## config.mk

```make
export PLATFORM = ihp-sg13g2
export DESIGN_NAME = mem_bus_arbiter
export DESIGN_NICKNAME = d
export VERILOG_FILES = /design/src/rtl/mem_bus_arbiter.sv
export SDC_FILE = /design/constraint.sdc
export NUM_CORES = 1
export LEC_CHECK = 0
export ABC_CLOCK_PERIOD_IN_PS = 3400
export BUFFER_PORTS_ARGS = -buffer_cell sg13g2_buf_2
export CORE_ASPECT_RATIO = 1.1
export CORE_UTILIZATION = 40
export DETAILED_ROUTE_END_ITERATION = 8
export GPL_TIMING_DRIVEN = 0
export PLACE_DENSITY = 0.67
export SYNTH_ARGS = -nofsm -noshare
export SYNTH_HDL_FRONTEND = slang
export SYNTH_SLANG_ARGS = --single-unit
```

## constraint.sdc

```tcl
create_clock -name clk -period 3.4 [get_ports clk]
set_clock_uncertainty 0.15 [all_clocks]
set_input_delay 0.34 -clock clk [delete_from_list [all_inputs] [get_ports clk]]
set_output_delay 0.34 -clock clk [all_outputs]
set_load 0.01 [all_outputs]
```

## src/rtl/mem_bus_arbiter.sv

```systemverilog
// Shares one external memory bus between the instruction-fetch port and the
// load/store port. One requester is granted at a time; the transfer is
// forwarded to the bus, and the bus acknowledge plus read data are returned to
// the granted port. A transfer that the bus never acknowledges is aborted and
// reported with bus_err.
//
// Handshake, requester side: a port raises x_req with stable address/control
// and holds it until it samples x_ack_n low. x_ack_n is a one-cycle active-low
// pulse, and x_rdata/bus_err are valid only during that pulse. Requests are
// sampled only in IDLE, so a request held one cycle past its ack is not served
// twice. Bus side: bus_req stays high with bus_addr/bus_write/bus_size/
// bus_wdata constant until bus_ack_n is sampled low or the timeout expires.
//
// dbg_state exposes the FSM state: 0 IDLE, 1 GNT_I, 2 GNT_D, 3 RESP.
module mem_bus_arbiter #(
    parameter int BIT_WIDTH = 32,
    parameter int TIMEOUT   = 255
) (
    input  logic                 clk,
    input  logic                 rst,
    input  logic                 i_req,
    input  logic [BIT_WIDTH-1:0] i_addr,
    output logic [BIT_WIDTH-1:0] i_rdata,
    output logic                 i_ack_n,
    input  logic                 d_req,
    input  logic                 d_write,
    input  logic [1:0]           d_size,
    input  logic [BIT_WIDTH-1:0] d_addr,
    input  logic [BIT_WIDTH-1:0] d_wdata,
    output logic [BIT_WIDTH-1:0] d_rdata,
    output logic                 d_ack_n,
    output logic                 bus_err,
    output logic                 bus_req,
    output logic                 bus_write,
    output logic [1:0]           bus_size,
    output logic [BIT_WIDTH-1:0] bus_addr,
    output logic [BIT_WIDTH-1:0] bus_wdata,
    input  logic [BIT_WIDTH-1:0] bus_rdata,
    input  logic                 bus_ack_n,
    output logic [1:0]           dbg_state
);

    localparam logic [15:0] TIMEOUT_CNT = 16'(TIMEOUT);
    localparam logic        GRANT_I     = 1'b0;
    localparam logic        GRANT_D     = 1'b1;

    typedef enum logic [1:0] {
        ST_IDLE  = 2'd0,
        ST_GNT_I = 2'd1,
        ST_GNT_D = 2'd2,
        ST_RESP  = 2'd3
    } state_t;

    state_t                 state_q, state_d;
    logic [15:0]            cnt_q, cnt_d, cnt_inc;
    logic                   last_q, last_d;
    logic                   bus_req_d, bus_write_d, bus_err_d;
    logic [1:0]             bus_size_d;
    logic [BIT_WIDTH-1:0]   bus_addr_d, bus_wdata_d;
    logic [BIT_WIDTH-1:0]   i_rdata_d, d_rdata_d;
    logic                   i_ack_n_d, d_ack_n_d;
    logic                   xfer_done;

    assign dbg_state = state_q;

    // Next-state and next-output logic; every register holds unless a state says otherwise.
    always_comb begin
        state_d     = state_q;
        cnt_d       = cnt_q;
        last_d      = last_q;
        bus_req_d   = bus_req;
        bus_write_d = bus_write;
        bus_size_d  = bus_size;
        bus_addr_d  = bus_addr;
        bus_wdata_d = bus_wdata;
        i_rdata_d   = i_rdata;
        d_rdata_d   = d_rdata;
        i_ack_n_d   = 1'b1;
        d_ack_n_d   = 1'b1;
        bus_err_d   = 1'b0;
        cnt_inc     = cnt_q + 16'd1;
        xfer_done   = !bus_ack_n || (cnt_inc == TIMEOUT_CNT);

        case (state_q)
            ST_IDLE: begin
                // Under contention the port that did not go last wins.
                if (d_req && (!i_req || last_q == GRANT_I)) begin
                    state_d     = ST_GNT_D;
                    bus_req_d   = 1'b1;
                    bus_write_d = d_write;
                    bus_size_d  = d_size;
                    bus_addr_d  = d_addr;
                    bus_wdata_d = d_wdata;
                    cnt_d       = '0;
                end else if (i_req) begin
                    state_d     = ST_GNT_I;
                    bus_req_d   = 1'b1;
                    bus_write_d = 1'b0;
                    bus_size_d  = 2'b00;
                    bus_addr_d  = i_addr;
                    bus_wdata_d = '0;
                    cnt_d       = '0;
                end
            end
            ST_GNT_I, ST_GNT_D: begin
                if (xfer_done) begin
                    // A timed-out transfer still counts as this port's turn,
                    // so a dead address cannot starve the other port.
                    state_d   = ST_RESP;
                    bus_req_d = 1'b0;
                    cnt_d     = '0;
                    bus_err_d = bus_ack_n;
                    if (state_q == ST_GNT_D) begin
                        last_d    = GRANT_D;
                        d_ack_n_d = 1'b0;
                        d_rdata_d = bus_ack_n ? '0 : bus_rdata;
                    end else begin
                        last_d    = GRANT_I;
                        i_ack_n_d = 1'b0;
                        i_rdata_d = bus_ack_n ? '0 : bus_rdata;
                    end
                end else begin
                    cnt_d = cnt_inc;
                end
            end
            ST_RESP: begin
                state_d = ST_IDLE;
            end
            default: begin
                state_d = ST_IDLE;
            end
        endcase
    end

    // State, counter and all registered outputs; reset drops any transfer in flight.
    always_ff @(posedge clk or negedge rst) begin
        if (!rst) begin
            state_q   <= ST_IDLE;
            cnt_q     <= '0;
            last_q    <= GRANT_I;
            bus_req   <= 1'b0;
            bus_write <= 1'b0;
            bus_size  <= 2'b00;
            bus_addr  <= '0;
            bus_wdata <= '0;
            i_rdata   <= '0;
            d_rdata   <= '0;
            i_ack_n   <= 1'b1;
            d_ack_n   <= 1'b1;
            bus_err   <= 1'b0;
        end else begin
            state_q   <= state_d;
            cnt_q     <= cnt_d;
            last_q    <= last_d;
            bus_req   <= bus_req_d;
            bus_write <= bus_write_d;
            bus_size  <= bus_size_d;
            bus_addr  <= bus_addr_d;
            bus_wdata <= bus_wdata_d;
            i_rdata   <= i_rdata_d;
            d_rdata   <= d_rdata_d;
            i_ack_n   <= i_ack_n_d;
            d_ack_n   <= d_ack_n_d;
            bus_err   <= bus_err_d;
        end
    end

endmodule

```

* Word-level counts from Yosys, hierarchy flattened
Index checks and enable logic that the tools add are counted.
** Word-level totals
- Register bits after elaboration :: 154
- Bits in latches :: 0
- RAM bits :: 0
- Memory bits (read-only) :: 0
- Bits of input ports :: 136
- Memories :: 0
** Cells by class
- Add/sub/neg operators :: 1
- $mul :: 0
- Div/mod/pow operators :: 0
- Order comparisons :: 0
- Equality and inequality tests :: 6
- Shift-type cells :: 0
- Mux-type cells :: 29
- Bitwise logic cells :: 2
- Reductions and logical operators :: 16
** Operators with widths (count)
- $mux 32 :: 5
- $mux 16 :: 3
- $pmux 16 s2 :: 1
- $add 16x1->16 const B :: 1
- $eq 16x8->1 const B :: 1
- $mux 1 :: 13
- $mux 2 :: 5
- $reduce_and 3->1 :: 3
- $reduce_and 2->1 :: 4
- $pmux 2 s3 :: 1
- $eq 2x2->1 const B :: 2
- $reduce_bool 2->1 :: 2
- $ne 3x3->1 const B :: 1
- $eq 2x1->1 const B :: 1
- $logic_not 1->1 :: 2
- $logic_not 2->1 :: 1
- $logic_or 1x1->1 :: 2
- $ne 2x2->1 const B :: 1
- $not 1->1 :: 2
- $pmux 1 s2 :: 1
- $reduce_or 2->1 :: 1
- $logic_and 1x1->1 :: 1

* Longest topological paths before layout
Gate-level depths: netlist (run 1).
- Depth in word-level cells :: 5
- Gate-level depth with buffers :: 10
- Gate-level depth less buffers :: 6

* Least setup slack after synthesis (run 1)
Ideal clock, no wire load.
- Kind :: flip-flop to flip-flop
- From :: reg cnt_q[0]
- To :: reg d_rdata[0]
- Arrival time :: 1280 ps
- Data required time :: 3133 ps
- Setup slack :: 1854 ps
- Cell stages (with the launch flop) :: 11
- Path buffers :: 4
- Clock period less this slack :: 1546 ps
- Cell sequence :: dfrbpq_1 > buf_8 > nand3_1 > buf_4 > or4_2 > a22oi_1 > or3_2 > a21o_2 > buf_8 > buf_16 > a21o_1
** On the way
- Word-level cells in the longest chain between the ends :: 4
** Ends and longest elaborated chain
- start: declaration :: line 55 : logic [15:0] cnt_q, cnt_d, cnt_inc;
- start signal: assignment :: line 153 : cnt_q <= cnt_d;
- $add 16x1->16 :: line 81 : cnt_inc = cnt_q + 16'd1;
- $eq 16x8->1 :: line 82 : xfer_done = !bus_ack_n || (cnt_inc == TIMEOUT_CNT);
- $logic_or 1x1->1 :: line 82
- $reduce_and 3->1 (no line)
- end signal: assignment :: line 161 : d_rdata <= d_rdata_d;
- end: declaration :: line 30 : output logic [BIT_WIDTH-1:0] d_rdata,
No other way between the ends.
A chain may end at the register's enable or synchronous reset.

* Worst setup path in the final report (run 1)
- From :: reg cnt_q[0]
- To :: reg d_rdata[20]
Same word-level chain as after synthesis.

==> summary.txt, run 1 <==
Outcome
  – Status: finished with violations
  – Failing checks: fanout limit

Clock network
  – CTS max path bufs: 3
  – Clk sink count: 154
  – Clock Latency Late Sink: 0.37 ns
  – Clock-pin slew on the worst setup and hold paths: 0.03 ns
  – Clock Root Buffer: buf_8
  – CTS H-tree depth: 5
  – CTS tree: done
  – TritonCTS Buffers: slightly below 50

Power
  – Peak supply drop: around 0.0050 V
  – Power Total: 7.74 mW
  – PD cells: 436 nW/um2
  – Leakage Power: 990 nW

Timing
  – RSZ-0062 raised after global routing: false
  – Final count of hold timing violations: 0
  – Worst slew pin tran: 0.346 ns
  – Max Clock Freq: 491 MHz
  – TNS Setup: 0 ns
  – Final-report setup violation count: 0
  – Max-slew violations: 0
  – Relative slew slack: 86.2%
  – Fin crit share: 59.9%
  – Tmin final: 2.04 ns
  – Max-fanout violation count: 1

Floorplanning
  – Top Ports: about 270
  – Site row count: about 50
  – Die area: around 46000 um2
  – Die width: 205 um
  – Starting Density: 40.5%
  – Tapcell count: 0
  – Core area: 31400 um2
  – Die height: ~220 um

Synth
  – Sequential area share after synthesis: about three fifths
  – Cell area after synthesis: 12700 um2
  – Synth Register Bits: between 150 and 200
  – Post-Synthesis Cells: a little under 700
  – Syn Nets: 831
  – Post-Syn Area per Cell: 18.3 um2
  – Synth unique cells: 32
  – Yosys warns: 1

Global route
  – Total global routing overflow: 0
  – Largest net degree at the start of global routing: 17
  – GRT Total Usage: 9.65%
  – Vias in the first global route: 6876
  – First-pass GRT wire length: 49500 um
  – Antenna violations before repair: 0

Drt
  – Vias: 6586
  – Via density: 5.85
  – Drt pass-1 iters: 5
  – Antenna Violating Nets Remaining: 0
  – Wire per inst: 29.9 um
  – Routed Wire Length: approximately 34000 um
  – DRC: 0
  – DR iter-0 viols: 428

Setup path
  – Arr. time, crit path: 2.14 ns
  – Startpoint Class: flip-flop
  – Critical path type: flip-flop to flip-flop
  – Worst reg-to-reg path cell count: 12
  – Crit-path slowest cell: or4_2
  – Crit path cell chain: buf_8 > nand3_1 > buf_4 > buf_1 > or4_2 > a22oi_1 > or3_2 > a21o_2 > buf_8 > buf_16 > buf_1 > a21o_1
  – Crit path capture type: flip-flop
  – Critical path's largest stage delay: 0.29 ns
  – Worst Path Required: between 3 and 4 ns
  – Critical Path Fanout Max: 8

Finish
  – Area Overhead vs Synth: 39.7%
  – Layout cell share with drive strength beyond 1: 30.8%
  – Total Nets Final: about 1300
  – Final Non-Filler Cells: 1126
  – Number of antenna diodes: 0

Place
  – I/O Buffers: 272
  – Gpl congestion: around 0.53
  – Placed insts: 1039
  – DP Wirelength: around 26000 um

Job
  – # Max-Cap Violations: 0

Min path
  – Hold Path Stages: 3
  – Hold Path Class: input pin to flip-flop
[critical path, delay by kind of cell (launching register included)]
| kind | cells | cell delay (ns) |
|---|---|---|
| compound gates | 3 | 0.41 |
| simple gates | 3 | 0.51 |
| flops | 1 | 0.18 |
| buf+inv | 6 | 0.67 |
[final timing paths]
path	startpoint	slack (ns)	to
setup / recovery	cnt_q[0]	1.36	d_rdata[20]
hold / removal	d_wdata[14]	0.02	bus_wdata[14]
setup reg to reg	cnt_q[0]	1.36	d_rdata[20]
hold reg to reg	bus_addr[11]	0.13	bus_addr[11]
max in group asynchronous	rst	2.23	bus_wdata[0]
min in group asynchronous	rst	0.35	last_q
[timing repair]
item                                   CTS  global route
endpoints found under the hold margin   32             0
hold buffers                            32             0
resized for setup                        0             0
setup buffers                            0             0
[cells in the final DEF (no fill, tap or decap), types with 42 or more instances in the layout]
master / instances
buf_2: 275
dfrbpq_1: 154
buf_1: 106
nand2_1: 79
a21o_1: 75
nor2_1: 70
o21ai_1: 53
inv_1: 50
a21oi_1: 42
[logic make-up (layout without fill, tap and decap cells)]
family,Yosys count,count (layout),share of synthesized area [%]
multiplexers,2,2,0.285
flip-flops,154,154,59.3
buffers and inverters,100,531,7.95
AND/OR/NAND/NOR,229,229,14.7
XOR/XNOR,1,1,0.114
AO/OA/AOI/OAI,209,209,17.7
[area by class of cell]
cell class,instances,area (um2)
clock inverter,6,32.7
timing repair buffer,376,3510
inverter,44,240
clock buffer,49,1500
fill,1684,13600
multi-input combinational,441,4160
sequential,154,7540
buffer,56,771
[sequential cells by signal (all words and copies together), names as in the netlist]
register   count
bus_addr      32
bus_wdata     32
d_rdata       32
i_rdata       32
cnt_q         16
bus_size       2
dbg_state      2
bus_err        1
bus_req        1
bus_write      1
d_ack_n        1
i_ack_n        1
last_q         1
[routing by layer]
layer	vias to the layer above	track usage, %	routed length [um]
Metal1	3320	-	-
Metal2	3080	25.3	18600
Metal3	180	14.1	13600
Metal4	6	0.624	1450
Metal5	-	0	21
[where the power goes]
part	internal (mW)	switching, mW
logic	0.952	1.02
clock network	1.40	0.617
registers	3.51	0.241
[metrics by stage]
step	setup WS (ns)	utilization, %	cell area, um2	hold WS, ns
final	1.36	56.6	17800	0.0169
after global routing	1.23	56.6	17800	0.00302
after CTS	1.35	56.6	17800	0.000790
after detailed placement	1.37	50.1	15700	0.125
after global placement	0.733	48.4	15200	0.120
after floorplan	1.85	-	12700	0.137
[synthesized netlist by cell type]
| library cell | n | share of area (%) |
|---|---|---|
| buf_16 | 6 | 2.1 |
| nor2b_1 | 34 | 2.4 |
| nand3_1 | 5 | 0.36 |
| buf_4 | 6 | 0.68 |
| a21oi_1 | 42 | 3.0 |
| or2_2 | 1 | 0.086 |
| buf_1 | 34 | 1.9 |
| or2_1 | 3 | 0.21 |
| nor3_2 | 1 | 0.13 |
| a21o_2 | 2 | 0.23 |
| xnor2_1 | 1 | 0.11 |
| and4_2 | 1 | 0.13 |
| nand3b_1 | 2 | 0.20 |
| nand2_1 | 79 | 4.5 |
| a21o_1 | 75 | 7.5 |
| nor2_1 | 70 | 4.0 |
| nor4_1 | 7 | 0.60 |
| dlygate4sd2_1 | 3 | 0.34 |
| and2_1 | 5 | 0.36 |
| and4_1 | 1 | 0.11 |
| buf_2 | 3 | 0.21 |
| nand4_1 | 3 | 0.26 |
| inv_1 | 44 | 1.9 |
| mux2_1 | 2 | 0.29 |
| dfrbpq_1 | 154 | 59 |
| buf_8 | 4 | 0.74 |
| or4_2 | 1 | 0.13 |
| o21ai_1 | 53 | 3.8 |
| or3_2 | 1 | 0.11 |
| a22oi_1 | 37 | 3.2 |
| nor3_1 | 8 | 0.57 |
| nand2b_1 | 7 | 0.50 |
Note: power is estimated with default switching activity, not from simulation.
==> run 2: changes to the inputs <==
--- a/config.mk
+++ b/config.mk
@@ -5,7 +5,7 @@
 export SDC_FILE = /design/constraint.sdc
 export NUM_CORES = 1
 export LEC_CHECK = 0
-export ABC_CLOCK_PERIOD_IN_PS = 3400
+export ABC_CLOCK_PERIOD_IN_PS = 2000
 export BUFFER_PORTS_ARGS = -buffer_cell sg13g2_buf_2
 export CORE_ASPECT_RATIO = 1.1
 export CORE_UTILIZATION = 40
==> constraint.sdc (replaced) <==
create_clock -name clk -period 2 [get_ports clk]
set_clock_uncertainty 0.15 [all_clocks]
set_input_delay 0.2 -clock clk [delete_from_list [all_inputs] [get_ports clk]]
set_output_delay 0.2 -clock clk [all_outputs]
set_load 0.01 [all_outputs]
==> run 2 against run 1 <==
  * The run still ends with fanout limit unresolved
  * Highest routed layer is now Metal4
  * Combinational power rose by 83%
  * Cell count rose by 9.1%
  * Core utilization rose by 5.3 points
  * Setup slack worse by 1.3 ns
  * Largest power group unchanged
  * Count of clock-buffer cells in the layout is the same
  * Hold slack improved by 0.013 ns
  * Via count rose by 8.7%
==> summary.txt, run 2 (synthesis gave the netlist of run 1 again) <==
Outcome
  – Status: finished with violations
  – Failing checks: fanout limit

Global route
  – Total global routing overflow: 0 (unchanged)
  – Busiest grt layer: Metal2
  – Largest net degree at the start of global routing: 17 (unchanged)
  – Metal3 Resource Use GR: 14.5% (+0.48 points)
  – GRT Total Usage: 10.3% (+0.70 points)
  – Global Route Metal4 Usage: 0.763% (+0.14 points)
  – Metal2 Track Usage GR: 27.7% (+2.4 points)
  – First-pass GRT wire length: 53300 um (+7.7%)
  – Vias in the first global route: 7336 (+6.7%)
  – Antenna violations before repair: 0 (unchanged)

Drt
  – DRC: 0 (unchanged)
  – Via density: 5.83 (-0.31%)
  – Routed Wire Length: 36300 um (+7.7%)
  – Vias: 7160 (+8.7%)
  – Wire per inst: 29.5 um (-1.2%)
  – Drt pass-1 iters: 5 (unchanged)
  – Antenna Violating Nets Remaining: 0 (unchanged)
  – DR iter-0 viols: 447 (+4.4%)

Clock network
  – Clock Latency Late Sink: 0.37 ns (about the same)
  – Clk sink count: 154 (unchanged)
  – CTS tree: done
  – CTS max path bufs: 3 (unchanged)
  – TritonCTS Buffers: 49 (unchanged)
  – Clock-pin slew on the worst setup and hold paths: 0.02 ns (about the same)
  – Clock Root Buffer: buf_8
  – CTS H-tree depth: 5 (unchanged)

Setup path
  – Critical path type: flip-flop to flip-flop
  – Startpoint Class: flip-flop
  – Crit path buffers/inverters: 6 (unchanged)
  – Critical path's largest stage delay: 0.27 ns (-0.02 ns)
  – CP top delay family: buffers and inverters
  – Arr. time, crit path: 2.00 ns (-0.14 ns)
  – Crit path capture type: flip-flop
  – Critical Path Fanout Max: 8 (unchanged)
  – Worst R2R Setup Slack: 0.10 ns (-1.26 ns)
  – Crit path cell chain: buf_8 > nand3_1 > buf_4 > buf_2 > or4_2 > a22oi_1 > or3_2 > a21o_2 > buf_8 > buf_16 > buf_2 > a21o_1
  – Worst Path Required: 2.10 ns (-1.40 ns)
  – Crit-path slowest cell: or4_2

Floorplanning
  – Die area: 45500 um2 (unchanged)
  – Starting Density: 40.5% (unchanged)
  – Die width: 205 um (unchanged)
  – Core area: 31400 um2 (unchanged)
  – Die height: 222 um (unchanged)
  – Top Ports: 273 (unchanged)
  – Site row count: 49 (unchanged)
  – Tapcell count: 0 (unchanged)

Timing
  – Worst slew pin tran: 0.349 ns (+0.00346 ns)
  – Max-fanout violation count: 1 (unchanged)
  – Fin crit share: 95.0% (+35 points)
  – Max-slew violations: 0 (unchanged)
  – TNS Setup: 0 ns (unchanged)
  – Tmin final: 1.90 ns (-0.136 ns)
  – Final count of hold timing violations: 0 (unchanged)
  – Relative slew slack: 86.1% (-0.14 points)
  – RSZ-0062 raised after global routing: false
  – Final-report setup violation count: 0 (unchanged)
  – Max Clock Freq: 526 MHz (+7.2%)
  – Final worst slack: 0.100 ns (-1.26 ns)

Finish
  – Util after Layout: 61.9% (+5.3 points)
  – Total Nets Final: 1360 (+8.1%)
  – Most frequent cells in the layout: 287 x buf_2, 154 x dfrbpq_1, 132 x dlygate4sd3_1
  – Fill count: 1537 (-8.7%)
  – Area Overhead vs Synth: 52.8%
  – Most common cell after layout, fill and taps aside: buf_2
  – Number of antenna diodes: 0 (unchanged)
  – Layout cell share with drive strength beyond 1: 29.2% (-1.6 points)

Place
  – I/O Buffers: 272 (unchanged)
  – DP Wirelength: 25900 um (unchanged)
  – Pre-CTS WS: -0.0330 ns (-1.40 ns)
  – Gpl congestion: 0.526 (unchanged)

Min path
  – Hold Path Class: input pin to flip-flop

Power
  – PD cells: 692 nW/um2 (+59%)
  – Leakage Power: 930 nW (-6.1%)
  – Peak supply drop: 0.00515 V (+3.7%)

Job
  – # Max-Cap Violations: 0 (unchanged)
run 2: layout make-up:
type	count	area [um2]	share of cell area (%)
Buffer	56	771	3.97
Clock buffer	49	1500	7.74
Clock inverter	6	32.7	0.168
Inverter	44	240	1.23
Multi-Input combinational cell	441	4160	21.4
Sequential cell	154	7540	38.8
Timing Repair Buffer	478	5180	26.7
run 2: report_power, final:
group,internal (mW),switching [mW],total (mW)
registers,5.97,0.430,6.40
clock network,2.38,1.06,3.43
logic,1.80,1.81,3.61
total,10.1,3.30,13.4
run 2: path summary, 6_finish.rpt:
check,endpoint,cells after the start,start
worst min register to register,bus_addr[11],2,bus_addr[11]
worst max register to register,d_rdata[20],12,cnt_q[0]
worst max-delay path,d_rdata[20],12,cnt_q[0]
max in group asynchronous,bus_wdata[0],5,rst
worst min-delay path,cnt_q[3],5,d_req
min in group asynchronous,last_q,3,rst
run 2: routing by layer:
layer   wire length [um]  part of all wire [%]
Metal5                 0                     0
Metal4              1930                   5.3
Metal3             14200                    39
Metal2             20200                    56
run 2: what timing repair did:
action                     in CTS  in global routing
hold endpoints to repair      132                  0
gates resized for setup         6                  6
setup endpoints to repair      46                 63
setup buffers                   0                  2
pin swaps                       0                  2
hold buffers                  132                  0
run 2: per-stage QoR:
stage	hold WS (ns)	instances	total power [mW]	instance area, um2
after floorplan	0.137	695	7.99	12700
after global placement	0.120	967	9.57	15200
after global routing	0.0443	1228	14.0	19400
final	0.0294	1228	13.4	19400
after CTS	0.00963	1226	13.4	19400
after detailed placement	0.125	1039	9.74	15700
run 2: tightest hold or removal path, stage by stage:
cell,delay (ns)
buf_2,0.06
nor4_1,0.04
a21oi_1,0.05
buf_1,0.09
o21ai_1,0.06
==> run 3: changes to the inputs <==
==> config.mk (replaced) <==
export PLATFORM = ihp-sg13g2
export DESIGN_NAME = mem_bus_arbiter
export DESIGN_NICKNAME = d
export VERILOG_FILES = /design/src/rtl/mem_bus_arbiter.sv
export SDC_FILE = /design/constraint.sdc
export NUM_CORES = 1
export LEC_CHECK = 0
export ABC_CLOCK_PERIOD_IN_PS = 2100
export BUFFER_PORTS_ARGS = -buffer_cell sg13g2_buf_2
export CORE_ASPECT_RATIO = 1.1
export CORE_UTILIZATION = 50
export DETAILED_ROUTE_END_ITERATION = 8
export GPL_TIMING_DRIVEN = 0
export PLACE_DENSITY = 0.81
export SYNTH_ARGS = -nofsm -noshare
export SYNTH_HDL_FRONTEND = slang
export SYNTH_SLANG_ARGS = --single-unit
==> constraint.sdc (replaced) <==
create_clock -name clk -period 2.1 [get_ports clk]
set_clock_uncertainty 0.15 [all_clocks]
set_input_delay 0.21 -clock clk [delete_from_list [all_inputs] [get_ports clk]]
set_output_delay 0.21 -clock clk [all_outputs]
set_load 0.01 [all_outputs]
==> run 3 against run 2 <==
  * The run still ends with fanout limit unresolved
  * Total power fell by 2.3%
  * Count of clock-buffer cells in the layout unchanged
  * Core utilization grew 17 points
  * Combinational power is essentially flat
  * Non-clock buffer count shrank 3
  * Die area down 17%
  * Critical path depth down 4
  * Largest cell class unchanged
  * Highest routed layer is now Metal5
  * First-iteration DRC count rose by 40%
  * Flip-flop and latch count unchanged
  * Critical path type unchanged
  * Largest power group unchanged
  * Register-to-register slack worse by 0.04 ns
  * Via count is 11% higher
  * Routed wire length up 17%
==> summary.txt, run 3 (synthesis gave the netlist of run 1 again) <==
Power
  – PD cells: 677 nW/um2 (-2.2%)
  – Peak supply drop: 0.00699 V (+36%)
  – Leakage Power: 539 nW (-42%)

Clock network
  – Clk sink count: 154 (unchanged)
  – Clock Root Buffer: buf_8
  – CTS H-tree depth: 5 (unchanged)
  – CTS tree: done
  – Clock-pin slew on the worst setup and hold paths: 0.03 ns (about the same)
  – TritonCTS Buffers: 49 (unchanged)
  – CTS max path bufs: 3 (unchanged)
  – Clock Latency Late Sink: 0.37 ns (about the same)

Finish
  – Most frequent cells in the layout: 282 x buf_2, 154 x dfrbpq_1, 132 x dlygate4sd3_1
  – Area Overhead vs Synth: 52.6%
  – Layout cell share with drive strength beyond 1: 28.9% (-0.34 points)
  – Most common cell after layout, fill and taps aside: buf_2
  – Util after Layout: 78.7% (+17 points)
  – Number of antenna diodes: 0 (unchanged)
  – Total Nets Final: 1357 (-0.22%)

Setup path
  – Crit path to: bus_addr[14]
  – Most used cell along the critical path: buf_1
  – Crit path cell chain: a21oi_1 > buf_1 > buf_1 > buf_1 > buf_1 > a21oi_1 > dlygate4sd3_1 > o21ai_1
  – R2R Path Start: last_q
  – CP top delay family: buffers and inverters
  – Startpoint Class: flip-flop
  – RR Endpoint: bus_addr[14]
  – Crit path buffers/inverters: 5 (-1)
  – Critical path type: flip-flop to flip-flop
  – Worst R2R Setup Slack: 0.06 ns (-0.04 ns)
  – Critical path's largest stage delay: 0.40 ns (+0.13 ns)
  – Worst Path Required: 2.15 ns (+0.05 ns)
  – CP Depth: 8 (-4)
  – Critical Path Fanout Max: 8 (unchanged)
  – Crit-path slowest cell: dlygate4sd3_1
  – Crit path capture type: flip-flop
  – Arr. time, crit path: 2.09 ns (+0.09 ns)
  – Worst reg-to-reg path cell count: 8 (-4)
  – Critical path origin: last_q

Drt
  – Metal4 wire len: 4240 um (+120%)
  – Detail Route Metal3 WL: 14700 um (+3.6%)
  – DR iter-0 viols: 627 (+40%)
  – Wire per inst: 34.6 um (+17%)
  – Via density: 6.46 (+11%)
  – Routed Wire Length: 42400 um (+17%)
  – Vias: 7913 (+11%)
  – DRC: 0 (unchanged)
  – Antenna Violating Nets Remaining: 0 (unchanged)
  – Drt pass-1 iters: 5 (unchanged)
  – Metal2 wire length: 23400 um (+16%)

Floorplanning
  – Site row count: 43 (-12%)
  – Core area: 24700 um2 (-21%)
  – Tapcell count: 0 (unchanged)
  – Top Ports: 273 (unchanged)
  – Die height: 202 um (-8.9%)
  – Starting Density: 51.6% (+11 points)
  – Die width: 187 um (-8.8%)
  – Die area: 37800 um2 (-17%)

Global route
  – Vias in the first global route: 7466 (+1.8%)
  – GRT Total Usage: 14.5% (+4.1 points)
  – Antenna violations before repair: 0 (unchanged)
  – Total global routing overflow: 0 (unchanged)
  – Largest net degree at the start of global routing: 17 (unchanged)
  – First-pass GRT wire length: 60900 um (+14%)

Timing
  – Max-slew violations: 0 (unchanged)
  – Final count of hold timing violations: 0 (unchanged)
  – RSZ-0062 raised after global routing: false
  – Relative slew slack: 87.8% (+1.7 points)
  – Final worst slack: 0.0619 ns (-0.0384 ns)
  – Max-fanout violation count: 1 (unchanged)
  – Max Clock Freq: 491 MHz (-6.8%)
  – Tmin final: 2.04 ns (+0.138 ns)
  – Final-report setup violation count: 0 (unchanged)
  – Worst slew pin tran: 0.307 ns (-0.0425 ns)
  – Fin crit share: 97.1% (+2.1 points)

Place
  – Pre-CTS WS: 0.0758 ns (+0.109 ns)
  – Gpl congestion: 0.512 (-2.6%)
  – DP Wirelength: 26000 um (+0.39%)
  – I/O Buffers: 272 (unchanged)

Outcome
  – Failing checks: fanout limit
  – Status: finished with violations

Min path
  – Hold Path Class: flip-flop to flip-flop

Job
  – # Max-Cap Violations: 0 (unchanged)
[run 3: layout make-up]
cell class | count | area [um2]
flip-flops and latches | 154 | 7540
clock buffers | 49 | 1500
inverters | 44 | 240
clock inverters | 6 | 32.7
plain buffers | 56 | 771
multi-input cells | 441 | 4160
fillers | 866 | 5250
repair buffers | 475 | 5150
[run 3: worst min-delay path by stage]
| stage | start | to | slack [ns] | cells past startpoint |
|---|---|---|---|---|
| floorplan | cnt_q[15] | cnt_q[15] | 0.14 | 2 |
| global placement | bus_addr[12] | bus_addr[12] | 0.12 | 2 |
| detailed placement | bus_addr[14] | bus_addr[14] | 0.13 | 2 |
| CTS | bus_addr[27] | bus_addr[27] | 0.13 | 2 |
| global route | d_req | bus_req | 0.16 | 6 |
| finish | bus_addr[8] | bus_addr[8] | 0.15 | 2 |
[run 3: repair_timing]
action                                 CTS  global route
endpoints found under the hold margin  132             0
resized for setup                        0             7
hold buffers                           132             0
setup endpoints to repair                0            47
setup buffers                            0             0
[run 3: tightest hold or removal path, delay by kind of cell, from the launching register on]
| family | cells | cell delay (ns) |
|---|---|---|
| AND/OR/NAND/NOR | 1 | 0.04 |
| AO/OA/AOI/OAI | 1 | 0.04 |
| flip-flops | 1 | 0.18 |
[run 3: report_power, final]
part | internal (mW) | total (mW) | switching [mW]
clock network | 2.27 | 3.35 | 1.08
registers | 5.68 | 6.16 | 0.474
logic | 1.71 | 3.63 | 1.92
total | 9.66 | 13.1 | 3.47
[run 3: routing by layer]
layer | up-vias | track usage, % | part of all wire (%)
Metal5 | - | 0 | 0.057
Metal4 | 4 | 2.23 | 10
Metal3 | 522 | 17.4 | 35
Metal2 | 3860 | 40.6 | 55
Metal1 | 3527 | - | -
[run 3: metrics by stage]
| step | TNS [ns] | area (um2) | std cells | hold slack (ns) | power, mW |
|---|---|---|---|---|---|
| 2_1_floorplan | 0 | 12700 | 695 | 0.137 | 7.61 |
| 3_3_place_gp | -55.39 | 15200 | 967 | 0.120 | 9.07 |
| 3_5_place_dp | 0 | 15700 | 1038 | 0.126 | 9.29 |
| 4_1_cts | 0 | 19400 | 1225 | 0.133 | 12.8 |
| 5_1_grt | 0 | 19400 | 1225 | 0.163 | 13.6 |
| 6_report | 0 | 19400 | 1225 | 0.146 | 13.1 |
